This design was run with modified .lib files in place of the original ASAP7 PDK's. Gate delays, capacitances and power were changed (see the excerpt below), so these are not the results of the original ASAP7. The PDK's .lef, .gds and wire RC files are unchanged.

File: src/rtl/guess_game_ctrl_if.sv
// Player/datapath signal bundle seen by the guess-game controller.
// master = controller side, slave = datapath / button side.
interface guess_game_ctrl_if;
    logic       i_enter;
    logic       i_over;
    logic       i_under;
    logic       i_equal;
    logic       i_out_of_guesses;
    logic       o_inc_actual;
    logic       o_dec_guesses;
    logic       o_dp_clear;
    logic       o_hint_over;
    logic       o_hint_under;
    logic       o_win;
    logic       o_lose;
    logic [2:0] o_state;

    modport master (
        input  i_enter, i_over, i_under, i_equal, i_out_of_guesses,
        output o_inc_actual, o_dec_guesses, o_dp_clear, o_hint_over,
               o_hint_under, o_win, o_lose, o_state
    );

    modport slave (
        output i_enter, i_over, i_under, i_equal, i_out_of_guesses,
        input  o_inc_actual, o_dec_guesses, o_dp_clear, o_hint_over,
               o_hint_under, o_win, o_lose, o_state
    );
endinterface

File: src/rtl/guess_game_ctrl.sv
// Number-guessing game controller: debounced Enter press drives a seed/check/win/lose FSM.
// Press latency SYNC_STAGES+DEBOUNCE_CYCLES cycles; no backpressure, presses outside SEED/WAIT/WIN/LOSE are dropped.
module guess_game_ctrl #(
    parameter int SYNC_STAGES     = 2,
    parameter int DEBOUNCE_CYCLES = 4
) (
    input  logic              clk,
    input  logic              reset,
    guess_game_ctrl_if.master bus
);
    localparam int                CNT_W   = $clog2(DEBOUNCE_CYCLES + 1);
    localparam logic [CNT_W-1:0]  CNT_MAX = CNT_W'(DEBOUNCE_CYCLES);

    typedef enum logic [2:0] {
        ST_SEED    = 3'd0,
        ST_WAIT    = 3'd1,
        ST_CHECK   = 3'd2,
        ST_DECWAIT = 3'd3,
        ST_WIN     = 3'd4,
        ST_LOSE    = 3'd5,
        ST_CLEAR   = 3'd6,
        ST_ILLEGAL = 3'd7
    } state_t;

    state_t                 state_q, state_d;
    logic [SYNC_STAGES-1:0] sync_q;
    logic [CNT_W-1:0]       cnt_q;
    logic                   armed_q;
    logic                   level;
    logic                   press;
    logic                   hint_over_q, hint_under_q;
    logic                   dp_clear_q;
    logic                   dec_guesses;

    assign level = sync_q[SYNC_STAGES-1];
    assign press = armed_q && (cnt_q == CNT_MAX);

    always_ff @(posedge clk or posedge reset) begin
        if (reset) begin
            sync_q  <= '0;
            cnt_q   <= '0;
            armed_q <= 1'b1;
        end else begin
            sync_q <= {sync_q[SYNC_STAGES-2:0], bus.i_enter};
            if (!level)
                cnt_q <= '0;
            else if (cnt_q != CNT_MAX)
                cnt_q <= cnt_q + CNT_W'(1);
            // Re-arm only once the button is seen released, so a held button gives one press.
            if (!level)
                armed_q <= 1'b1;
            else if (press)
                armed_q <= 1'b0;
        end
    end

    always_ff @(posedge clk or posedge reset) begin
        if (reset)
            state_q <= ST_SEED;
        else
            state_q <= state_d;
    end

    always_comb begin
        state_d     = state_q;
        dec_guesses = 1'b0;
        case (state_q)
            ST_SEED:    if (press) state_d = ST_CHECK;
            ST_WAIT:    if (press) state_d = ST_CHECK;
            ST_CHECK: begin
                // Equality is judged before any decrement, so the last guess can still win.
                if (bus.i_equal) begin
                    state_d = ST_WIN;
                end else begin
                    state_d     = ST_DECWAIT;
                    dec_guesses = 1'b1;
                end
            end
            ST_DECWAIT: state_d = bus.i_out_of_guesses ? ST_LOSE : ST_WAIT;
            ST_WIN:     if (press) state_d = ST_CLEAR;
            ST_LOSE:    if (press) state_d = ST_CLEAR;
            ST_CLEAR:   state_d = ST_SEED;
            default:    state_d = ST_SEED;
        endcase
    end

    always_ff @(posedge clk or posedge reset) begin
        if (reset) begin
            hint_over_q  <= 1'b0;
            hint_under_q <= 1'b0;
            dp_clear_q   <= 1'b0;
        end else begin
            dp_clear_q <= (state_d == ST_CLEAR);
            case (state_q)
                ST_CHECK: begin
                    if (bus.i_equal) begin
                        hint_over_q  <= 1'b0;
                        hint_under_q <= 1'b0;
                    end else begin
                        hint_over_q  <= bus.i_over;
                        hint_under_q <= bus.i_under && !bus.i_over;
                    end
                end
                ST_CLEAR, ST_ILLEGAL: begin
                    hint_over_q  <= 1'b0;
                    hint_under_q <= 1'b0;
                end
                default: ;
            endcase
        end
    end

    assign bus.o_inc_actual  = (state_q == ST_SEED);
    assign bus.o_dec_guesses = dec_guesses;
    assign bus.o_dp_clear    = dp_clear_q;
    assign bus.o_hint_over   = hint_over_q;
    assign bus.o_hint_under  = hint_under_q;
    assign bus.o_win         = (state_q == ST_WIN);
    assign bus.o_lose        = (state_q == ST_LOSE);
    assign bus.o_state       = state_q;
endmodule
File: src/flat_wrapper.sv
// flat-port wrapper written by rule: the top's interface ports become plain ports
module guess_game_ctrl_flat 
#(
    parameter int SYNC_STAGES     = 2,
    parameter int DEBOUNCE_CYCLES = 4
)
  (clk, reset, bus_i_enter, bus_i_over, bus_i_under, bus_i_equal, bus_i_out_of_guesses, bus_o_inc_actual, bus_o_dec_guesses, bus_o_dp_clear, bus_o_hint_over, bus_o_hint_under, bus_o_win, bus_o_lose, bus_o_state);
  guess_game_ctrl_if bus_i ();
  input  logic clk;
  input  logic reset;
  input wire logic [$bits(bus_i.i_enter)-1:0] bus_i_enter;
  input wire logic [$bits(bus_i.i_over)-1:0] bus_i_over;
  input wire logic [$bits(bus_i.i_under)-1:0] bus_i_under;
  input wire logic [$bits(bus_i.i_equal)-1:0] bus_i_equal;
  input wire logic [$bits(bus_i.i_out_of_guesses)-1:0] bus_i_out_of_guesses;
  output wire logic [$bits(bus_i.o_inc_actual)-1:0] bus_o_inc_actual;
  output wire logic [$bits(bus_i.o_dec_guesses)-1:0] bus_o_dec_guesses;
  output wire logic [$bits(bus_i.o_dp_clear)-1:0] bus_o_dp_clear;
  output wire logic [$bits(bus_i.o_hint_over)-1:0] bus_o_hint_over;
  output wire logic [$bits(bus_i.o_hint_under)-1:0] bus_o_hint_under;
  output wire logic [$bits(bus_i.o_win)-1:0] bus_o_win;
  output wire logic [$bits(bus_i.o_lose)-1:0] bus_o_lose;
  output wire logic [$bits(bus_i.o_state)-1:0] bus_o_state;
  assign bus_i.i_enter = bus_i_enter;
  assign bus_i.i_over = bus_i_over;
  assign bus_i.i_under = bus_i_under;
  assign bus_i.i_equal = bus_i_equal;
  assign bus_i.i_out_of_guesses = bus_i_out_of_guesses;
  assign bus_o_inc_actual = bus_i.o_inc_actual;
  assign bus_o_dec_guesses = bus_i.o_dec_guesses;
  assign bus_o_dp_clear = bus_i.o_dp_clear;
  assign bus_o_hint_over = bus_i.o_hint_over;
  assign bus_o_hint_under = bus_i.o_hint_under;
  assign bus_o_win = bus_i.o_win;
  assign bus_o_lose = bus_i.o_lose;
  assign bus_o_state = bus_i.o_state;
  guess_game_ctrl #(.SYNC_STAGES(SYNC_STAGES), .DEBOUNCE_CYCLES(DEBOUNCE_CYCLES)) u_core (.clk(clk), .reset(reset), .bus(bus_i));
endmodule
File: config.mk
export PLATFORM = asap7
export DESIGN_NAME = guess_game_ctrl_flat
export DESIGN_NICKNAME = d
export VERILOG_FILES = /design/src/rtl/guess_game_ctrl_if.sv /design/src/rtl/guess_game_ctrl.sv /design/src/flat_wrapper.sv
export SDC_FILE = /design/constraint.sdc
export NUM_CORES = 1
export LEC_CHECK = 0
export ABC_AREA = 1
export BC_NLDM_LIB_FILES = /design/modified/asap7sc7p5t_AO_RVT_FF_nldm_211120.lib /design/modified/asap7sc7p5t_INVBUF_RVT_FF_nldm_220122.lib /design/modified/asap7sc7p5t_OA_RVT_FF_nldm_211120.lib /design/modified/asap7sc7p5t_SIMPLE_RVT_FF_nldm_211120.lib /design/modified/asap7sc7p5t_SEQ_RVT_FF_nldm_220123.lib
export BUFFER_PORTS_ARGS = -buffer_cell BUFx2_ASAP7_75t_R
export CAP_MARGIN = 20
export CORE_MARGIN = 1
export CORE_UTILIZATION = 40
export CORNER = BC
export CTS_BUF_LIST = BUFx2_ASAP7_75t_R
export CTS_CLUSTER_SIZE = 8
export DETAILED_ROUTE_END_ITERATION = 16
export GPL_TIMING_DRIVEN = 0
export PLACE_DENSITY = 0.77
export SYNTH_ARGS = -nofsm -noshare
export SYNTH_HDL_FRONTEND = slang
export SYNTH_SLANG_ARGS = --single-unit
File: constraint.sdc
# times in ps, capacitances in fF
create_clock -name clk -period 83 [get_ports clk]
set_clock_uncertainty 15 [all_clocks]
set_input_delay 8.3 -clock clk [delete_from_list [all_inputs] [get_ports clk]]
set_output_delay 8.3 -clock clk [all_outputs]
set_load 2 [all_outputs]
File: asap7_excerpts/config.mk
# From asap7/config.mk (excerpt)
# A value set with ?= is a default, which the design's own settings replace.
export DONT_USE_CELLS          = *x1p*_ASAP7* *xp*_ASAP7*
export DONT_USE_CELLS          += SDF* ICG*
export IO_PLACER_H             ?= M4
export IO_PLACER_V             ?= M5
export PLACE_DENSITY ?= 0.60
export MIN_ROUTING_LAYER       ?= M2
export MIN_CLK_ROUTING_LAYER   ?= M4
export MAX_ROUTING_LAYER       ?= M7
File: asap7_excerpts/tech.lef
# From asap7/lef/asap7_tech_1x_201209.lef (excerpt)
LAYER M1
  TYPE ROUTING ;
  DIRECTION VERTICAL ;
  PITCH 0.036 ;
  WIDTH 0.018 ;
END M1
LAYER M2
  TYPE ROUTING ;
  DIRECTION HORIZONTAL ;
  WIDTH 0.018 ;
  PITCH 0.045 0.036 ;
END M2
LAYER M3
  TYPE ROUTING ;
  DIRECTION VERTICAL ;
  PITCH 0.036 ;
  WIDTH 0.018 ;
END M3
LAYER M4
  TYPE ROUTING ;
  DIRECTION HORIZONTAL ;
  PITCH 0.048 ;
  WIDTH 0.024 ;
END M4
LAYER M5
  TYPE ROUTING ;
  DIRECTION VERTICAL ;
  PITCH 0.048 ;
  WIDTH 0.024 ;
END M5
LAYER M6
  TYPE ROUTING ;
  DIRECTION HORIZONTAL ;
  PITCH 0.064 ;
  WIDTH 0.032 ;
END M6
LAYER M7
  TYPE ROUTING ;
  DIRECTION VERTICAL ;
  PITCH 0.064 ;
  WIDTH 0.032 ;
  TYPE ROUTING ;
  DIRECTION VERTICAL ;
END M7
# From asap7/lef/asap7sc7p5t_28_R_1x_220121a.lef (excerpt)
SITE asap7sc7p5t
  CLASS CORE ;
  SIZE 0.054 BY 0.270 ;
END asap7sc7p5t
File: asap7_excerpts/setRC.tcl
# From asap7/setRC.tcl (excerpt)
# Resistance in kohm and capacitance in fF, per um of wire. Final timing uses extracted values instead.
set_layer_rc -layer M2 -resistance 4.62311E-02 -capacitance 1.84542E-01
set_layer_rc -layer M3 -resistance 3.63251E-02 -capacitance 1.53955E-01
set_layer_rc -layer M4 -resistance 2.03083E-02 -capacitance 1.89434E-01
set_layer_rc -layer M5 -resistance 1.93005E-02 -capacitance 1.71593E-01
set_layer_rc -layer M6 -resistance 1.18619E-02 -capacitance 1.76146E-01
set_layer_rc -layer M7 -resistance 1.25311E-02 -capacitance 1.47030E-01
set_wire_rc -signal -resistance 3.23151E-02 -capacitance 1.73323E-01
set_wire_rc -clock -resistance 5.13971E-02 -capacitance 1.44549E-01
File: asap7_excerpts/modified/cells.lib
/* modified .lib (not the original values) */
/* An excerpt, not the whole library; the values are the modified ones that the flow read. It holds,
   for a selection of cell families, the type with the most instances after synthesis of the first
   run. It also covers part of the worst setup path after synthesis of the first run. Delay tables
   are given for some arcs of that path, cut to the rows and columns near its slews and loads. Where
   several tables fit an arc's edges, the slowest sets its delay; tables that set no delay on this
   path are left out. Further tables are examples, with their first few index points only. Units and
   nominal conditions, the same in each file, are given once. Other cells, attributes and tables are
   omitted. */
/* /design/modified/asap7sc7p5t_AO_RVT_FF_nldm_211120.lib (modified) */
library (asap7sc7p5t_AO_RVT_FF_nldm_211120) {
  delay_model : table_lookup;
  capacitive_load_unit (1,ff);
  leakage_power_unit : "1pW";
  time_unit : "1ps";
  voltage_unit : "1V";
  nom_voltage : 0.77;
  lu_table_template (delay_template_7x7_x1) {
    variable_1 : input_net_transition;
    variable_2 : total_output_net_capacitance;
  }
  cell (AOI21x1_ASAP7_75t_R) {
    area : 0.11664;
    leakage_power () {
      value : 131.692;
    }
    pin (Y) {
      direction : output;
      function : "(!A1 * !B) + (!A2 * !B)";
      timing () {
        related_pin : "A1";
        timing_sense : negative_unate;
        timing_type : combinational;
        cell_rise (delay_template_7x7_x1) {
          index_1 ("5, 10");
          index_2 ("0.36, 0.72");
          values ( \
            "3.75993, 4.41275", \
            "4.35226, 5.078" \
          );
        }
      }
    }
    pin (A1) {
      direction : input;
      capacitance : 1.1778;
      rise_capacitance : 1.16212;
      fall_capacitance : 1.1778;
    }
    pin (A2) {
      direction : input;
      capacitance : 1.03528;
      rise_capacitance : 1.0344;
      fall_capacitance : 1.03528;
    }
    pin (B) {
      direction : input;
      capacitance : 1.17954;
      rise_capacitance : 1.17954;
      fall_capacitance : 1.17717;
    }
  }
}
/* /design/modified/asap7sc7p5t_INVBUF_RVT_FF_nldm_220122.lib (modified) */
library (asap7sc7p5t_INVBUF_RVT_FF_nldm_211120) {
  lu_table_template (delay_template_7x7_x1) {
    variable_1 : input_net_transition;
    variable_2 : total_output_net_capacitance;
  }
  cell (BUFx12f_ASAP7_75t_R) {
    area : 0.26244;
    leakage_power () {
      value : 720.167;
    }
    pin (Y) {
      direction : output;
      function : "A";
      timing () {
        related_pin : "A";
        timing_sense : positive_unate;
        timing_type : combinational;
        cell_rise (delay_template_7x7_x1) {
          index_1 ("5, 10");
          index_2 ("5.76, 11.52, 23.04");
          values ( \
            "6.47323, 7.4959, 9.26409", \
            "7.30956, 8.32997, 10.0966" \
          );
        }
      }
    }
    pin (A) {
      direction : input;
      capacitance : 1.97733;
      rise_capacitance : 1.97733;
      fall_capacitance : 1.97365;
    }
  }
  cell (INVx1_ASAP7_75t_R) {
    area : 0.04374;
    leakage_power () {
      value : 54.7952;
    }
    pin (Y) {
      direction : output;
      function : "!A";
    }
    pin (A) {
      direction : input;
      capacitance : 0.50595;
      rise_capacitance : 0.505922;
      fall_capacitance : 0.50595;
    }
  }
  cell (INVx2_ASAP7_75t_R) {
    area : 0.05832;
    pin (Y) {
      direction : output;
      function : "!A";
      timing () {
        related_pin : "A";
        timing_sense : negative_unate;
        timing_type : combinational;
        cell_rise (delay_template_7x7_x1) {
          index_1 ("5, 10, 20");
          index_2 ("1.44, 2.88, 5.76");
          values ( \
            "3.66837, 5.12634, 8.0277", \
            "4.70809, 6.39695, 9.2478", \
            "6.19421, 8.44717, 11.8792" \
          );
        }
      }
    }
    pin (A) {
      direction : input;
      capacitance : 0.977133;
      rise_capacitance : 0.976423;
      fall_capacitance : 0.977133;
    }
  }
  cell (INVx3_ASAP7_75t_R) {
    area : 0.0729;
    pin (Y) {
      direction : output;
      function : "!A";
      timing () {
        related_pin : "A";
        timing_sense : negative_unate;
        timing_type : combinational;
        cell_rise (delay_template_7x7_x1) {
          index_1 ("10, 20, 40, 80");
          index_2 ("1.44, 2.88, 5.76, 11.52");
          values ( \
            "4.14287, 5.43293, 7.46501, 11.3648", \
            "5.41707, 7.10304, 9.76867, 13.9035", \
            "7.17911, 9.49575, 13.0828, 18.5132", \
            "9.6948, 12.7504, 17.5981, 24.7019" \
          );
        }
      }
    }
    pin (A) {
      direction : input;
      capacitance : 1.44999;
      rise_capacitance : 1.44942;
      fall_capacitance : 1.44999;
    }
  }
}
/* /design/modified/asap7sc7p5t_OA_RVT_FF_nldm_211120.lib (modified) */
library (asap7sc7p5t_OA_RVT_FF_nldm_211120) {
  lu_table_template (delay_template_7x7_x1) {
    variable_1 : input_net_transition;
    variable_2 : total_output_net_capacitance;
  }
  power_lut_template (power_template_7x7_x1) {
    variable_1 : input_transition_time;
    variable_2 : total_output_net_capacitance;
  }
  cell (OAI21x1_ASAP7_75t_R) {
    area : 0.11664;
    leakage_power () {
      value : 180.402;
    }
    pin (Y) {
      direction : output;
      function : "(!A1 * !A2) + (!B)";
      timing () {
        related_pin : "B";
        timing_sense : negative_unate;
        timing_type : combinational;
        when : "(!A1 * A2)";
        cell_rise (delay_template_7x7_x1) {
          index_1 ("5, 10");
          index_2 ("1.44, 2.88");
          values ( \
            "2.99384, 4.08944", \
            "3.82185, 4.99066" \
          );
        }
      }
      internal_power () {
        related_pin : "B";
        when : "(!A1 * A2)";
        rise_power (power_template_7x7_x1) {
          index_1 ("5, 10");
          index_2 ("0.72, 1.44");
          values ( \
            "0.403498, 0.4113", \
            "0.39415, 0.398858" \
          );
        }
      }
    }
    pin (A1) {
      direction : input;
      capacitance : 1.16486;
      rise_capacitance : 1.16486;
      fall_capacitance : 1.15142;
    }
    pin (A2) {
      direction : input;
      capacitance : 1.01418;
      rise_capacitance : 1.01295;
      fall_capacitance : 1.01418;
    }
    pin (B) {
      direction : input;
      capacitance : 1.29616;
      rise_capacitance : 1.29557;
      fall_capacitance : 1.29616;
    }
  }
}
/* /design/modified/asap7sc7p5t_SIMPLE_RVT_FF_nldm_211120.lib (modified) */
library (asap7sc7p5t_SIMPLE_RVT_FF_nldm_250407) {
  lu_table_template (delay_template_7x7) {
    variable_1 : input_net_transition;
    variable_2 : total_output_net_capacitance;
  }
  power_lut_template (power_template_7x7) {
    variable_1 : input_transition_time;
    variable_2 : total_output_net_capacitance;
  }
  cell (AND3x1_ASAP7_75t_R) {
    area : 0.08748;
    cell_leakage_power : 87.0511;
    leakage_power () {
      value : 87.0511;
    }
    pin (Y) {
      direction : output;
      function : "(A * B * C)";
      timing () {
        related_pin : "A";
        timing_sense : positive_unate;
        timing_type : combinational;
        cell_rise (delay_template_7x7) {
          index_1 ("5, 10");
          index_2 ("0.72, 1.44");
          values ( \
            "9.13961, 10.625", \
            "9.86824, 11.3454" \
          );
        }
      }
    }
    pin (A) {
      direction : input;
      capacitance : 0.509591;
      rise_capacitance : 0.508889;
      fall_capacitance : 0.509591;
    }
    pin (B) {
      direction : input;
      capacitance : 0.477709;
      rise_capacitance : 0.477709;
      fall_capacitance : 0.468995;
    }
    pin (C) {
      direction : input;
      capacitance : 0.503425;
      rise_capacitance : 0.503425;
      fall_capacitance : 0.494113;
    }
  }
  cell (NAND2x1_ASAP7_75t_R) {
    area : 0.08748;
    cell_leakage_power : 135.822;
    leakage_power () {
      value : 135.822;
    }
    pin (Y) {
      direction : output;
      function : "(!A) + (!B)";
      timing () {
        related_pin : "B";
        timing_sense : negative_unate;
        timing_type : combinational;
        cell_fall (delay_template_7x7) {
          index_1 ("5, 10, 20");
          index_2 ("1.44, 2.88, 5.76");
          values ( \
            "4.56065, 6.60109, 10.6267", \
            "5.55233, 7.63582, 11.6713", \
            "6.87148, 9.53842, 13.783" \
          );
        }
      }
    }
    pin (A) {
      direction : input;
      capacitance : 1.01424;
      rise_capacitance : 1.01424;
      fall_capacitance : 0.982591;
    }
    pin (B) {
      direction : input;
      capacitance : 1.01572;
      rise_capacitance : 1.0142;
      fall_capacitance : 1.01572;
    }
  }
  cell (NOR2x1_ASAP7_75t_R) {
    area : 0.08748;
    cell_leakage_power : 96.3331;
    leakage_power () {
      value : 96.3331;
    }
    pin (Y) {
      direction : output;
      function : "(!A * !B)";
      internal_power () {
        related_pin : "B";
        rise_power (power_template_7x7) {
          index_1 ("5, 10");
          index_2 ("0.72, 1.44");
          values ( \
            "0.332183, 0.33986", \
            "0.323648, 0.330014" \
          );
        }
      }
    }
    pin (A) {
      direction : input;
      capacitance : 0.827974;
      rise_capacitance : 0.80009;
      fall_capacitance : 0.827974;
    }
    pin (B) {
      direction : input;
      capacitance : 0.839184;
      rise_capacitance : 0.839184;
      fall_capacitance : 0.837695;
    }
  }
  cell (NOR2x2_ASAP7_75t_R) {
    area : 0.1458;
    pin (Y) {
      direction : output;
      function : "(!A * !B)";
      timing () {
        related_pin : "B";
        timing_sense : negative_unate;
        timing_type : combinational;
        cell_fall (delay_template_7x7) {
          index_1 ("5, 10");
          index_2 ("1.44, 2.88, 5.76");
          values ( \
            "3.11011, 4.08525, 5.93208", \
            "3.81974, 4.86897, 6.73725" \
          );
        }
      }
    }
    pin (A) {
      direction : input;
      capacitance : 1.60232;
      rise_capacitance : 1.54947;
      fall_capacitance : 1.60232;
    }
    pin (B) {
      direction : input;
      capacitance : 1.6922;
      rise_capacitance : 1.6922;
      fall_capacitance : 1.68899;
    }
  }
  cell (TIEHIx1_ASAP7_75t_R) {
    area : 0.04374;
    cell_leakage_power : 1.31457;
    leakage_power () {
      value : 1.31457;
    }
    pin (H) {
      direction : output;
      function : "1";
    }
  }
}
/* /design/modified/asap7sc7p5t_SEQ_RVT_FF_nldm_220123.lib (modified) */
library (asap7sc7p5t_SEQ_RVT_FF_nldm_220123) {
  lu_table_template (delay_template_7x7) {
    variable_1 : input_net_transition;
    variable_2 : total_output_net_capacitance;
  }
  power_lut_template (passive_power_template_7x1) {
    variable_1 : input_transition_time;
  }
  cell (DFFASRHQNx1_ASAP7_75t_R) {
    area : 0.37908;
    leakage_power () {
      value : 274.566;
    }
    pin (QN) {
      direction : output;
      function : "IQN";
      timing () {
        related_pin : "CLK";
        timing_sense : non_unate;
        timing_type : rising_edge;
        cell_fall (delay_template_7x7) {
          index_1 ("5, 10");
          index_2 ("2.88, 5.76, 11.52");
          values ( \
            "28.9891, 34.9617, 44.5939", \
            "29.9426, 35.9134, 45.5453" \
          );
        }
      }
    }
    pin (CLK) {
      direction : input;
      capacitance : 0.402522;
      rise_capacitance : 0.402522;
      fall_capacitance : 0.402366;
      internal_power () {
        when : "(!D * !RESETN * !SETN * !QN)";
        rise_power (passive_power_template_7x1) {
          index_1 ("5, 10, 20");
          values ( \
            "0.31443, 0.30988, 0.305474" \
          );
        }
      }
    }
    pin (D) {
      direction : input;
      capacitance : 0.498743;
      rise_capacitance : 0.498743;
      fall_capacitance : 0.496409;
    }
    pin (RESETN) {
      direction : input;
      capacitance : 0.642327;
      rise_capacitance : 0.642327;
      fall_capacitance : 0.640242;
    }
    pin (SETN) {
      direction : input;
      capacitance : 0.931568;
      rise_capacitance : 0.929688;
      fall_capacitance : 0.931568;
    }
    ff (IQN,IQNN) {
      clear : "!SETN";
      clocked_on : "CLK";
      next_state : "!D";
      preset : "!RESETN";
    }
  }
}
(results with the modified .lib)
=== Yosys cells after proc, flatten, opt, wreduce, memory -nomap -nowiden ===
Cells that the tools add are included.

* Register bits: 12
* Bits of input ports: 7
* Word-level logic and storage cells: 43

* Add/subtract/negate cells: 1
* Eq/ne operators: 12
* Multiplexer cells: 15
* Reduce and logical (&&, ||, !) cells: 8

{| class="wikitable"
|+ Operators by type and width
! operator !! count
|-
| == test 3 bit, second input constant || 6
|-
| 2-to-1 mux 3 bit || 6
|-
| one-hot mux 3 bit (4 select lines) || 1
|-
| == test 3 x 2 -> 1 bit, second input constant || 2
|-
| 2-to-1 mux 1 bit || 6
|-
| OR reduction 2 bit || 3
|-
| != test 2 bit, second input constant || 2
|-
| one-hot mux 1 bit (2 select lines) || 2
|-
| adder 3 x 1 -> 3 bit, second input constant || 1
|-
| == test 3 x 1 -> 1 bit, second input constant || 1
|-
| logical NOT 3 bit || 1
|-
| != test 3 bit, second input constant || 1
|-
| logical AND 1 bit || 2
|-
| nonzero test 2 bit || 1
|-
| logical NOT 1 bit || 1
|}

=== Depth between registers and ports, before layout ===
Gate-level depths: netlist of the first run.

* Word-level depth: 5
* Mapped depth: 6
* Mapped depth without buffers: 5

=== Least setup slack after synthesis of the first run ===
No wires, ideal clock.

* Kind: flip-flop to flip-flop
* Start point: register u_core.state_q[2] (netlist: u_core.bus.o_state[2])
* End point: register u_core.state_q[2] (netlist: u_core.bus.o_state[2])
* Library setup time: 8.9 ps
* Data arrival time: 59.6 ps
* Path slack: -0.4 ps
* Stages on the path, launching flop included: 6
* Buffers on the path: 0
* Cell sequence: DFFASRHQNx1 -> INVx3 -> NAND2x1 -> OAI21x1 -> NOR2x2 -> INVx2

* Cells in the longest elaborated chain, start to end: 3
* Elaborated cells between the ends (all ways): 11
* Classes of those cells: eq/ne: 5; mux: 3; reduce/logical: 3

{| class="wikitable"
|+ Ends and longest elaborated chain
! item !! RTL line !! text
|-
| from (decl) || guess_game_ctrl.sv:25 || <nowiki>state_t state_q, state_d;</nowiki>
|-
| from (signal assigned) || guess_game_ctrl.sv:61 || <nowiki>state_q <= state_d;</nowiki>
|-
| == test 3 x 1 -> 1 bit (tied with other cells) || guess_game_ctrl.sv:67 || <nowiki>case (state_q)</nowiki>
|-
| OR reduction 2 bit (no line) || -- ||
|-
| one-hot mux 3 bit (4 select lines) (*) || guess_game_ctrl.sv:67 ||
|-
| named net u_core.state_d[2] || guess_game_ctrl.sv:25 ||
|}

The timed path passes the listed nets; every way through them passes the cells marked *.
A chain may end at the register's enable or synchronous reset.

=== Final worst setup path of the first run ===
* Start point: register u_core.state_q[1] (netlist: u_core.bus.o_state[1])
* End point: register u_core.state_q[2] (netlist: u_core.bus.o_state[2])

The elaborated chain is that of the path after synthesis.

=== Use of the excerpt's cells after synthesis of the first run ===
{| class="wikitable"
|+ Instances and area
! cell type !! count !! area (µm²)
|-
| DFFASRHQNx1 || 12 || 4.549
|-
| INVx1 || 11 || 0.481
|-
| OAI21x1 || 8 || 0.933
|-
| NOR2x1 || 7 || 0.612
|-
| NAND2x1 || 6 || 0.525
|-
| INVx2 || 4 || 0.233
|-
| NOR2x2 || 2 || 0.292
|-
| BUFx12f || 1 || 0.262
|-
| AOI21x1 || 1 || 0.117
|-
| AND3x1 || 1 || 0.087
|-
| INVx3 || 1 || 0.073
|-
| TIEHIx1 || 1 || 0.044
|-
| other types (5) || 6 || 0.977
|-
| total || 61 || 9.185
|}

=== Slew, load and delay along the worst setup path after synthesis of the first run ===
No wires, ideal clock.

* Kind: flip-flop to flip-flop
* Clock arrival at the launching flip-flop: 0.0 ps

{| class="wikitable"
|+ Arcs
! cell type !! arc !! transitions !! input slew (ps) !! fanout !! load (fF) !! cell delay (ps)
|-
| DFFASRHQNx1 || CLK to QN || rise to fall || 0.0 || 4 || 5.35 || 33.2
|-
| INVx3 || A to Y || fall to rise || 23.9 || 3 || 3.85 || 8.5
|-
| NAND2x1 || B to Y || rise to fall || 10.3 || 2 || 2.13 || 6.6
|-
| OAI21x1 || B to Y || fall to rise || 9.1 || 1 || 1.69 || 3.9
|-
| NOR2x2 || B to Y || rise to fall || 8.6 || 2 || 2.67 || 4.5
|-
| INVx2 || A to Y || fall to rise || 6.0 || 1 || 0.50 || 2.9
|}

* Data arrival time: 59.6 ps
* Data required time: 59.1 ps
* Path slack: -0.4 ps

(results with the modified .lib)
==> results of run 1 <==
## where the power goes
group	switching (mW)	internal, mW	total, mW	leakage (nW)
Sequential	0.0160	0.219	0.235	1.92
Clock	0.0516	0.0265	0.0781	0.180
Combinational	0.245	0.153	0.398	10.0
## logic make-up (layout without fill, tap and decap cells)
group | Yosys count | in the layout
AND/OR/NAND/NOR | 20 | 20
buffers and inverters | 17 | 60
flip-flops | 12 | 12
AO/OA/AOI/OAI | 11 | 11
other | 1 | 12
## per-layer routing
layer	vias up	track usage [%]
M1	276	-
M3	28	9.45
M2	336	8.99
M6	0	0
M5	0	2.44
M7	-	0
M4	16	2.67
## cell usage in the layout (no fill, tap or decap)
cell type	instances
NAND2x2	3
AND3x1	1
BUFx3	11
INVx1	11
INVx3	2
NAND2x1	4
BUFx2	28
DFFASRHQNx1	12
NOR3x1	2
NOR3x2	1
AOI21x1	1
OAI21x1	8
INVx4	2
NOR2x2	2
BUFx12	1
BUFx6f	4
INVx2	1
OA211x2	1
AO21x2	1
TIEHIx1	12
NOR2x1	7
## sequential cells by signal, indices dropped and copies added, names as in the netlist
register,cells
u_core.bus.o_hint_under,1
u_core.bus.o_state,3
u_core.armed_q,1
u_core.sync_q,2
u_core.bus.o_dp_clear,1
u_core.cnt_q,3
u_core.bus.o_hint_over,1
## per-stage QoR
stage	instances	total power, mW	setup WS [ps]
floorplan	72	0.479	0.386
global placement	122	0.541	-1.51
detailed placement	122	0.547	-1.74
CTS	148	0.708	-7.02
global route	149	0.745	-11.0
finish	149	0.711	-8.34
## final cells by class
cell class	instances	area (sq um)	share of cell area, %
Tap cell	34	0.991	6.88
Multi-Input combinational cell	31	3.66	25.4
Timing Repair Buffer	40	3.37	23.4
Inverter	16	0.860	5.97
Buffer	1	0.233	1.62
Sequential cell	12	4.55	31.6
Clock buffer	3	0.219	1.52
Tie cell	12	0.525	3.64
## worst max path at each step
stage / start / to / cells after the start
after floorplan: u_core.bus.o_state[2]$_DFF_PP0_ / u_core.bus.o_state[2]$_DFF_PP0_ / 5
after global placement: u_core.bus.o_state[0]$_DFF_PP0_ / bus_o_dec_guesses / 3
after detailed placement: u_core.bus.o_state[2]$_DFF_PP0_ / bus_o_dec_guesses / 3
after CTS: u_core.bus.o_state[1]$_DFF_PP0_ / bus_o_lose / 4
after global routing: u_core.bus.o_state[1]$_DFF_PP0_ / bus_o_lose / 4
final: u_core.bus.o_state[1]$_DFF_PP0_ / u_core.bus.o_state[2]$_DFF_PP0_ / 7
## worst min-delay path, delay by kind of cell
| kind | cells | cell delay, ps |
|---|---|---|
| buffers and inverters | 4 | 36 |
## what timing repair did
item / in CTS / in global routing
resized for setup: 11 / 5
setup endpoints to repair: 11 / 13
hold buffers: 15 / 0
endpoints found under the hold margin: 19 / 0
setup buffers: 8 / 1
pin swaps: 3 / 5
==> impl_metrics.env, run 1 <==
export IMPL_synth_compound_gate_area_share_pct=13.8
export IMPL_wl_m3_um=74
export IMPL_postLayoutCellArea_sq_um=14.4
export IMPL_die_width_um=6.79
export IMPL_asyncSetResetFlopFracSynth_pct=100
export IMPL_crit_slowest_cell="DFFASRHQNx1"
export IMPL_reg2reg_slack_ps=-8
export IMPL_wl_m2_um=53
export IMPL_yosys_area_share_simple_pct=24.8
export IMPL_end_kind="flop"
export IMPL_crit_chain="BUFx12 -> BUFx6f -> NOR2x1 -> NAND2x1 -> OAI21x1 -> NOR2x2 -> INVx2"
export IMPL_clockBufferDepth=2
export IMPL_fp_dieH_um=6.79
export IMPL_rr_worst_depth=7
export IMPL_crit_required_ps=74
export IMPL_routed_wirelength_um=152
export IMPL_wl_per_cell_um=1.02
export IMPL_cts_buffers=3
export IMPL_place_congestion=0.472
export IMPL_io_pins=17
export IMPL_place_area_sq_um=11.9
export IMPL_route_m4_wl_um=11
export IMPL_area_growth_pct=56.8
export IMPL_violations="setup timing"
export IMPL_syn_area_sq_um=9.19
export IMPL_critPathMaxStageDelay_ps=24
export IMPL_numPortBuffers=16
export IMPL_synth_top_area_cell="DFFASRHQNx1"
export IMPL_critPathArrivalTime_ps=82
export IMPL_detail_route_antenna_nets=0
export IMPL_grt_pass1_wl_um=263
export IMPL_ys_warn_count=1
export IMPL_remaining_drc_errors=0
export IMPL_synth_top_cell_area_share_pct=49.5
export IMPL_synthMostInstantiatedCell="DFFASRHQNx1"
export IMPL_vias=656
export IMPL_path_class="reg2reg"
export IMPL_cp_top_family="flip-flops"
export IMPL_dr_pass1_iters=2
export IMPL_setup_tns_ps=-54.7
export IMPL_cp_buffers_inverters=3
export IMPL_viasPerCell=4.40
export IMPL_clock_fmax_mhz=10900
export IMPL_ys_top_cells_by_area="DFFASRHQNx1, OAI21x1, NOR2x1"
export IMPL_finalSetupViolCount=9
export IMPL_track_usage_pct=4.77
export IMPL_coreArea_sq_um=21.8
export IMPL_irDropWorstVdd_mv=20.9
export IMPL_synth_seq_area_share_pct=49.5
export IMPL_slew_violations=0
export IMPL_critical_path_max_fanout=6
export IMPL_leakage_nw=12.1
export IMPL_cts_tree="done"
export IMPL_globalRouteOverflowTotal=0
export IMPL_hpwlAfterDp_um=112
export IMPL_r2r_start="u_core.bus.o_state[1]$_DFF_PP0_"
export IMPL_num_fill_cells=121
export IMPL_post_route_util_pct=66.0
export IMPL_start_util_pct=42.1
export IMPL_cts_sinks=12
export IMPL_ys_types=17
export IMPL_root_buffer="BUFx2"
export IMPL_top_layer="M5"
export IMPL_min_period_ps=91.3
export IMPL_clkTransAtPathRegs_ps=7
export IMPL_synthTopCellsByCount="DFFASRHQNx1, INVx1, OAI21x1"
export IMPL_h_tree_depth=1
export IMPL_hold_viol=0
export IMPL_min_path_type="in2async"
export IMPL_first_iter_violations=12
export IMPL_layout_nets=124
export IMPL_ys_seq_elements=12
export IMPL_layout_drive_gt1_share_pct=49.6
export IMPL_rsz0062_at_grt="yes"
export IMPL_grt_pass1_vias=679
export IMPL_synth_comb_area_leader="simple AND/OR/NAND/NOR gates"
export IMPL_syn_area_per_cell_sq_um=0.151
export IMPL_num_rows=17
export IMPL_setup_slack_ps=-8.34
export IMPL_clk_latency_ps=15
export IMPL_synth_xor_area_share_pct=0
export IMPL_r2r_end="u_core.bus.o_state[2]$_DFF_PP0_"
export IMPL_slew_headroom_pct=85.9
export IMPL_worstMarginPinSlew_ps=45.0
export IMPL_status="finished with violations"
export IMPL_die_area_sq_um=46.1
export IMPL_syn_instance_count=61
export IMPL_diodes=0
export IMPL_period_share_pct=110
export IMPL_holdWs_ps=1.07
export IMPL_grt_max_degree=13
export IMPL_start_kind="flop"
export IMPL_cellPowerDensity_mw_per_mm2=49400
export IMPL_ys_flop_type="DFFASRHQNx1"
export IMPL_maxCapViolCount=0
export IMPL_synth_fa_ha_area_share_pct=0
No activity file was read; power rests on OpenSTA's default activity.
==> inputs of run 2 (changes only) <==
--- a/config.mk
+++ b/config.mk
@@ -9,14 +9,14 @@
 export BC_NLDM_LIB_FILES = /design/modified/asap7sc7p5t_AO_RVT_FF_nldm_211120.lib /design/modified/asap7sc7p5t_INVBUF_RVT_FF_nldm_220122.lib /design/modified/asap7sc7p5t_OA_RVT_FF_nldm_211120.lib /design/modified/asap7sc7p5t_SIMPLE_RVT_FF_nldm_211120.lib /design/modified/asap7sc7p5t_SEQ_RVT_FF_nldm_220123.lib
 export BUFFER_PORTS_ARGS = -buffer_cell BUFx2_ASAP7_75t_R
 export CAP_MARGIN = 20
-export CORE_MARGIN = 1
+export CORE_MARGIN = 1.2
 export CORE_UTILIZATION = 40
 export CORNER = BC
 export CTS_BUF_LIST = BUFx2_ASAP7_75t_R
 export CTS_CLUSTER_SIZE = 8
 export DETAILED_ROUTE_END_ITERATION = 16
 export GPL_TIMING_DRIVEN = 0
-export PLACE_DENSITY = 0.77
+export PLACE_DENSITY = 0.75
 export SYNTH_ARGS = -nofsm -noshare
 export SYNTH_HDL_FRONTEND = slang
 export SYNTH_SLANG_ARGS = --single-unit
==> constraint.sdc (replaced) <==
# times in ps, capacitances in fF
create_clock -name clk -period 110 [get_ports clk]
set_clock_uncertainty 15 [all_clocks]
set_input_delay 11 -clock clk [delete_from_list [all_inputs] [get_ports clk]]
set_output_delay 11 -clock clk [all_outputs]
set_load 2 [all_outputs]
(results with the modified .lib)
==> run 2 against run 1 <==
The flow now finishes without violations. Register-to-register slack gained 30 ps. Sequential power shrank 16%. Worst hold slack gained 0.57 ps. Total power shrank 31%. Flip-flop and latch count is the same. Core utilization shrank 4.2 points. Non-clock buffer count shrank 7. Wire length shrank 9.2%. Clock-buffer cell count is the same. First-iteration DRC count shrank 42%.
==> impl_metrics.env, run 2 (same netlist as run 1, synthesis figures left out) <==
export IMPL_end_kind="primary output"
export IMPL_clockBufferDepth=2
export IMPL_hpwlAfterDp_um=116
export IMPL_mostFrequentLayoutCell="BUFx2"
export IMPL_coreArea_sq_um=21.6
export IMPL_clkTransAtPathRegs_ps=8
export IMPL_slew_violations=0
export IMPL_cts_resized=0
export IMPL_finalSetupViolCount=0
export IMPL_crit_slowest_cell="DFFASRHQNx1"
export IMPL_first_iter_violations=7
export IMPL_hold_viol=0
export IMPL_remaining_drc_errors=0
export IMPL_viasPerCell=4.23
export IMPL_internal_power_uw=263
export IMPL_layout_drive_gt1_share_pct=45.0
export IMPL_grt_pass1_wl_um=249
export IMPL_cts_sinks=12
export IMPL_dr_pass1_iters=3
export IMPL_num_rows=17
export IMPL_numPortBuffers=16
export IMPL_p_sw_uw=225
export IMPL_holdBufCountCts=17
export IMPL_place_congestion=0.456
export IMPL_path_class="reg2out"
export IMPL_critical_path_max_fanout=4
export IMPL_power_total_uw=488
export IMPL_cts_tree="done"
export IMPL_period_share_pct=94.0
export IMPL_slew_headroom_pct=85.6
export IMPL_wl_per_cell_um=0.965
export IMPL_final_cell_mix="BUFx2, DFFASRHQNx1, TIEHIx1"
export IMPL_layout_nets=117
export IMPL_die_area_sq_um=51.7
export IMPL_regArea_sq_um=4.55
export IMPL_vias=605
export IMPL_maxCapViolCount=0
export IMPL_cts_buffers=3
export IMPL_track_usage_pct=3.80
export IMPL_worstMarginPinSlew_ps=46.2
export IMPL_status="finished, final reports clean"
export IMPL_post_cts_setup_buffers=0
export IMPL_detail_route_antenna_nets=0
export IMPL_irDropWorstVdd_mv=14.9
export IMPL_crit_chain="NAND2x2 -> NOR3x2 -> BUFx2"
export IMPL_critPathArrivalTime_ps=77
export IMPL_multi_input_area_sq_um=3.54
export IMPL_grt_max_degree=13
export IMPL_routed_wirelength_um=138
export IMPL_root_buffer="BUFx2"
export IMPL_pwr_share_comb_pct=45.6
export IMPL_clkPwrFrac_pct=14.0
export IMPL_clk_latency_ps=15
export IMPL_setup_tns_ps=0
export IMPL_swShare_pct=46.1
export IMPL_dp_slack_ps=22.8
export IMPL_num_fill_cells=126
export IMPL_min_path_type="in2reg"
export IMPL_cellPowerDensity_mw_per_mm2=36600
export IMPL_rsz0062_at_grt="no"
export IMPL_globalRouteOverflowTotal=0
export IMPL_seqPwrFrac_pct=40.4
export IMPL_die_width_um=7.19
export IMPL_start_util_pct=42.6
export IMPL_area_growth_pct=45.2
export IMPL_min_period_ps=103
export IMPL_fp_dieH_um=7.19
export IMPL_critPathMaxStageDelay_ps=35
export IMPL_crit_required_ps=84
export IMPL_leakage_nw=9.72
export IMPL_start_kind="flop"
export IMPL_clock_fmax_mhz=9670
export IMPL_setup_slack_ps=6.56
export IMPL_grt_pass1_vias=631
export IMPL_h_tree_depth=1
export IMPL_io_pins=17
export IMPL_diodes=0
run 2: final cells by class:
cell class / count / share of cell area (%)
Inverter: 16 / 5.90
Clock buffer: 3 / 1.64
Buffer: 1 / 1.97
Multi-Input combinational cell: 31 / 26.6
Tap cell: 34 / 7.43
Timing Repair Buffer: 33 / 18.0
Sequential cell: 12 / 34.1
Tie cell: 12 / 3.93
Clock inverter: 1 / 0.437
run 2: path summary, 6_finish.rpt:
kind,startpoint,to,slack [ps],cells after the start
setup / recovery,u_core.bus.o_state[2]$_DFF_PP0_,bus_o_dec_guesses,7,3
hold reg to reg,u_core.sync_q[0]$_DFF_PP0_,u_core.sync_q[1]$_DFF_PP0_,5,1
min in group asynchronous,reset,u_core.bus.o_hint_over$_DFFE_PP0P_,4,4
max in group asynchronous,reset,u_core.armed_q$_DFFE_PP1P_,59,4
hold / removal,bus_i_equal,u_core.bus.o_state[2]$_DFF_PP0_,2,6
setup reg to reg,u_core.bus.o_state[2]$_DFF_PP0_,u_core.bus.o_hint_under$_DFFE_PP0P_,21,5
run 2: routing by layer:
metal	vias to the layer above	wire (um)	share of wire (%)	GRT usage (%)
M4	12	7	5.1	1.64
M5	0	6	4.3	1.35
M2	311	49	36	6.83
M1	263	-	-	-
M6	0	0	0	0
M3	19	74	54	8.58
M7	-	0	0	0
run 2: power groups by stage:
stage	combinational, mW	sequential (mW)	clock (mW)
floorplan	0.161	0.197	0
global placement	0.208	0.199	0
detailed placement	0.209	0.200	0
CTS	0.225	0.198	0.0698
global route	0.239	0.200	0.0745
finish	0.222	0.197	0.0682
run 2: critical path: cells and delay by family (launching register included):
family                 cells  cell delay, ps
and+or+nand+nor            2              18
buffers and inverters      1               9
DFF                        1              35
run 2: per-stage QoR:
stage                     hold WS [ps]  util, %  cell area, sq um  cells
final                             1.64     61.9              13.3    143
after global routing              2.08     61.9              13.3    143
after CTS                         1.32     61.9              13.3    143
after detailed placement         -4.15     54.8              11.8    122
after global placement           -4.27     54.8              11.8    122
after floorplan                  -10.2        -              9.67     72
==> inputs of run 3 (changes only) <==
--- a/config.mk
+++ b/config.mk
@@ -5,7 +5,6 @@
 export SDC_FILE = /design/constraint.sdc
 export NUM_CORES = 1
 export LEC_CHECK = 0
-export ABC_AREA = 1
 export BC_NLDM_LIB_FILES = /design/modified/asap7sc7p5t_AO_RVT_FF_nldm_211120.lib /design/modified/asap7sc7p5t_INVBUF_RVT_FF_nldm_220122.lib /design/modified/asap7sc7p5t_OA_RVT_FF_nldm_211120.lib /design/modified/asap7sc7p5t_SIMPLE_RVT_FF_nldm_211120.lib /design/modified/asap7sc7p5t_SEQ_RVT_FF_nldm_220123.lib
 export BUFFER_PORTS_ARGS = -buffer_cell BUFx2_ASAP7_75t_R
 export CAP_MARGIN = 20
(results with the modified .lib)
==> run 3 against run 2 <==
Synthesized cell count down 8.2%. First-iteration DRC count fell by 71%. Largest power group is now sequential cells. Register-to-register slack got worse by 3 ps. Core utilization increased by 1.0 points. Final cell count down 7.0%. Design area is 7.7% lower. Critical path type unchanged. Die area fell by 5.5%. Wire length rose by 2.9%. The run now ends with hold timing unresolved. Non-clock buffer count stayed put. Critical endpoint unchanged. Highest routed layer unchanged. Sequential share of layout area up 2.8 points.
==> impl_metrics.env, run 3 <==
export IMPL_io_pins=17
export IMPL_synthTopCellsByCount="DFFASRHQNx1, INVx1, AND2x2, AND3x1, AO21x1"
export IMPL_start_kind="flop"
export IMPL_routed_wirelength_um=142
export IMPL_grt_pass1_wl_um=249
export IMPL_detail_route_antenna_nets=0
export IMPL_setup_tns_ps=0
export IMPL_syn_area_sq_um=8.44
export IMPL_remaining_drc_errors=0
export IMPL_ys_top_cells_by_area="DFFASRHQNx1, INVx1, AND2x2"
export IMPL_root_buffer="BUFx2"
export IMPL_cellPowerDensity_mw_per_mm2=33800
export IMPL_layout_nets=109
export IMPL_period_share_pct=95.2
export IMPL_ys_warn_count=1
export IMPL_clk_latency_ps=15
export IMPL_area_growth_pct=45.9
export IMPL_maxCapViolCount=0
export IMPL_clock_fmax_mhz=9550
export IMPL_rr_worst_depth=5
export IMPL_hold_viol=1
export IMPL_num_rows=16
export IMPL_viasPerCell=4.47
export IMPL_status="finished with violations"
export IMPL_layout_drive_gt1_share_pct=47.5
export IMPL_path_class="reg2out"
export IMPL_crit_slowest_cell="DFFASRHQNx1"
export IMPL_ys_flop_type="DFFASRHQNx1"
export IMPL_synth_seq_area_share_pct=53.9
export IMPL_die_area_sq_um=48.9
export IMPL_diodes=0
export IMPL_num_fill_cells=109
export IMPL_syn_instance_count=56
export IMPL_wl_m2_um=49
export IMPL_holdWs_ps=-0.0732
export IMPL_cts_tree="done"
export IMPL_cts_buffers=3
export IMPL_clockBufferDepth=2
export IMPL_finalSetupViolCount=0
export IMPL_cts_sinks=12
export IMPL_critPathMaxStageDelay_ps=24
export IMPL_synth_top_cell_area_share_pct=53.9
export IMPL_slew_violations=0
export IMPL_whs_path_depth=4
export IMPL_clkTransAtPathRegs_ps=8
export IMPL_ys_types=19
export IMPL_track_usage_pct=3.97
export IMPL_crit_required_ps=84
export IMPL_slew_headroom_pct=86.0
export IMPL_coreArea_sq_um=19.6
export IMPL_synth_top_area_cell="DFFASRHQNx1"
export IMPL_ys_seq_elements=12
export IMPL_rsz0062_at_grt="no"
export IMPL_synthMostInstantiatedCell="DFFASRHQNx1"
export IMPL_fp_dieH_um=6.99
export IMPL_grt_pass1_vias=605
export IMPL_crit_chain="BUFx12 -> INVx8 -> AND4x1 -> BUFx6f -> BUFx2"
export IMPL_critical_path_max_fanout=4
export IMPL_wl_per_cell_um=1.07
export IMPL_end_kind="primary output"
export IMPL_syn_area_per_cell_sq_um=0.151
export IMPL_grt_max_degree=13
export IMPL_first_iter_violations=2
export IMPL_start_util_pct=43.1
export IMPL_wl_m3_um=70
export IMPL_vias=595
export IMPL_place_congestion=0.463
export IMPL_h_tree_depth=1
export IMPL_route_m4_wl_um=12
export IMPL_min_period_ps=105
export IMPL_die_width_um=6.99
export IMPL_critPathArrivalTime_ps=79
export IMPL_worstMarginPinSlew_ps=44.8
export IMPL_mostFrequentLayoutCell="BUFx2"
export IMPL_leakage_nw=9.41
export IMPL_dr_pass1_iters=2
export IMPL_globalRouteOverflowTotal=0
export IMPL_numPortBuffers=16
export IMPL_asyncSetResetFlopFracSynth_pct=100
export IMPL_min_path_type="in2reg"
export IMPL_violations="hold timing"
export IMPL_irDropWorstVdd_mv=10.1
export IMPL_final_cell_mix="BUFx2, DFFASRHQNx1, TIEHIx1"
export IMPL_hpwlAfterDp_um=108
[run 3: cell types whose count changed in the layout (fill, tap and decap cells not counted), sizes merged, moves of 2 or more]
cell | previous run | this run
NOR2 | 9 | 0
OAI21 | 8 | 2
AO21 | 1 | 5
OR3 | 0 | 2
INV | 17 | 14
AND2 | 0 | 5
NOR3 | 3 | 0
AND4 | 0 | 2
NAND2 | 7 | 1
AND3 | 1 | 5
[run 3: cell families (layout without fill, tap and decap cells)]
kind of cell	after synthesis	in the layout	synth area share, %
buffers and inverters	17	51	14.7
AOI/OAI and AO/OA	9	9	11.2
xor gates and xnor gates	1	1	1.90
other	1	12	0.518
DFF	12	12	53.9
and+or+nand+nor	16	16	17.8
[run 3: metrics by stage]
stage / power (mW) / util (%) / setup WS, ps / instance area, sq um / std cells
final: 0.416 / 62.9 / 5.23 / 12.3 / 133
after global routing: 0.439 / 62.9 / 1.51 / 12.3 / 133
after CTS: 0.417 / 62.1 / 3.76 / 12.2 / 131
after detailed placement: 0.345 / 56.3 / 17.7 / 11.0 / 115
after global placement: 0.343 / 56.3 / 17.6 / 11.0 / 115
after floorplan: 0.298 / - / 18.6 / 8.92 / 67
[run 3: area by class of cell]
type / instances / area, sq um / share of cell area, %
sequential: 12 / 4.55 / 36.9
multi-input combinational: 26 / 2.61 / 21.2
timing repair buffer: 30 / 2.22 / 18.0
tap: 32 / 0.933 / 7.57
inverter: 13 / 0.685 / 5.56
buffer: 4 / 0.525 / 4.26
tie: 12 / 0.525 / 4.26
clock buffer: 3 / 0.219 / 1.78
clock inverter: 1 / 0.0583 / 0.473
[run 3: layer usage]
layer  share of wire [%]  up-vias  global-route usage (%)
M7                     0        -                       0
M6                     0        0                       0
M5                   7.0        0                    2.33
M4                   8.5       16                    2.27
M3                    49       29                    8.04
M2                    35      299                    6.89
M1                     -      251                       -
[run 3: worst paths after layout]
check | end | start | slack [ps]
setup reg to reg | u_core.bus.o_hint_under$_DFFE_PP0P_ | u_core.bus.o_state[1]$_DFF_PP0_ | 19
hold / removal | u_core.bus.o_hint_under$_DFFE_PP0P_ | bus_i_over | -0.07
setup / recovery | bus_o_dec_guesses | u_core.bus.o_state[1]$_DFF_PP0_ | 5
hold reg to reg | u_core.sync_q[1]$_DFF_PP0_ | u_core.sync_q[0]$_DFF_PP0_ | 4
min in group asynchronous | u_core.cnt_q[1]$_DFFE_PP0P_ | reset | 3
max in group asynchronous | u_core.armed_q$_DFFE_PP1P_ | reset | 59
[run 3: repair_timing]
item,4_1_cts,5_1_grt
hold buffers,12,0
endpoints found under the hold margin,17,0
resized for setup,0,1
setup buffers,0,2
setup endpoints to repair,0,1
[run 3: power by group]
part / switching, mW / total [mW] / internal (mW)
sequential: 0.0201 / 0.178 / 0.158
clock: 0.0460 / 0.0675 / 0.0216
combinational: 0.101 / 0.170 / 0.0698
[run 3: worst max-delay path, delay by kind of cell (launching register included)]
kind          cells  cell delay (ps)
buf+inv           4               27
flops             1               24
simple gates      1               11
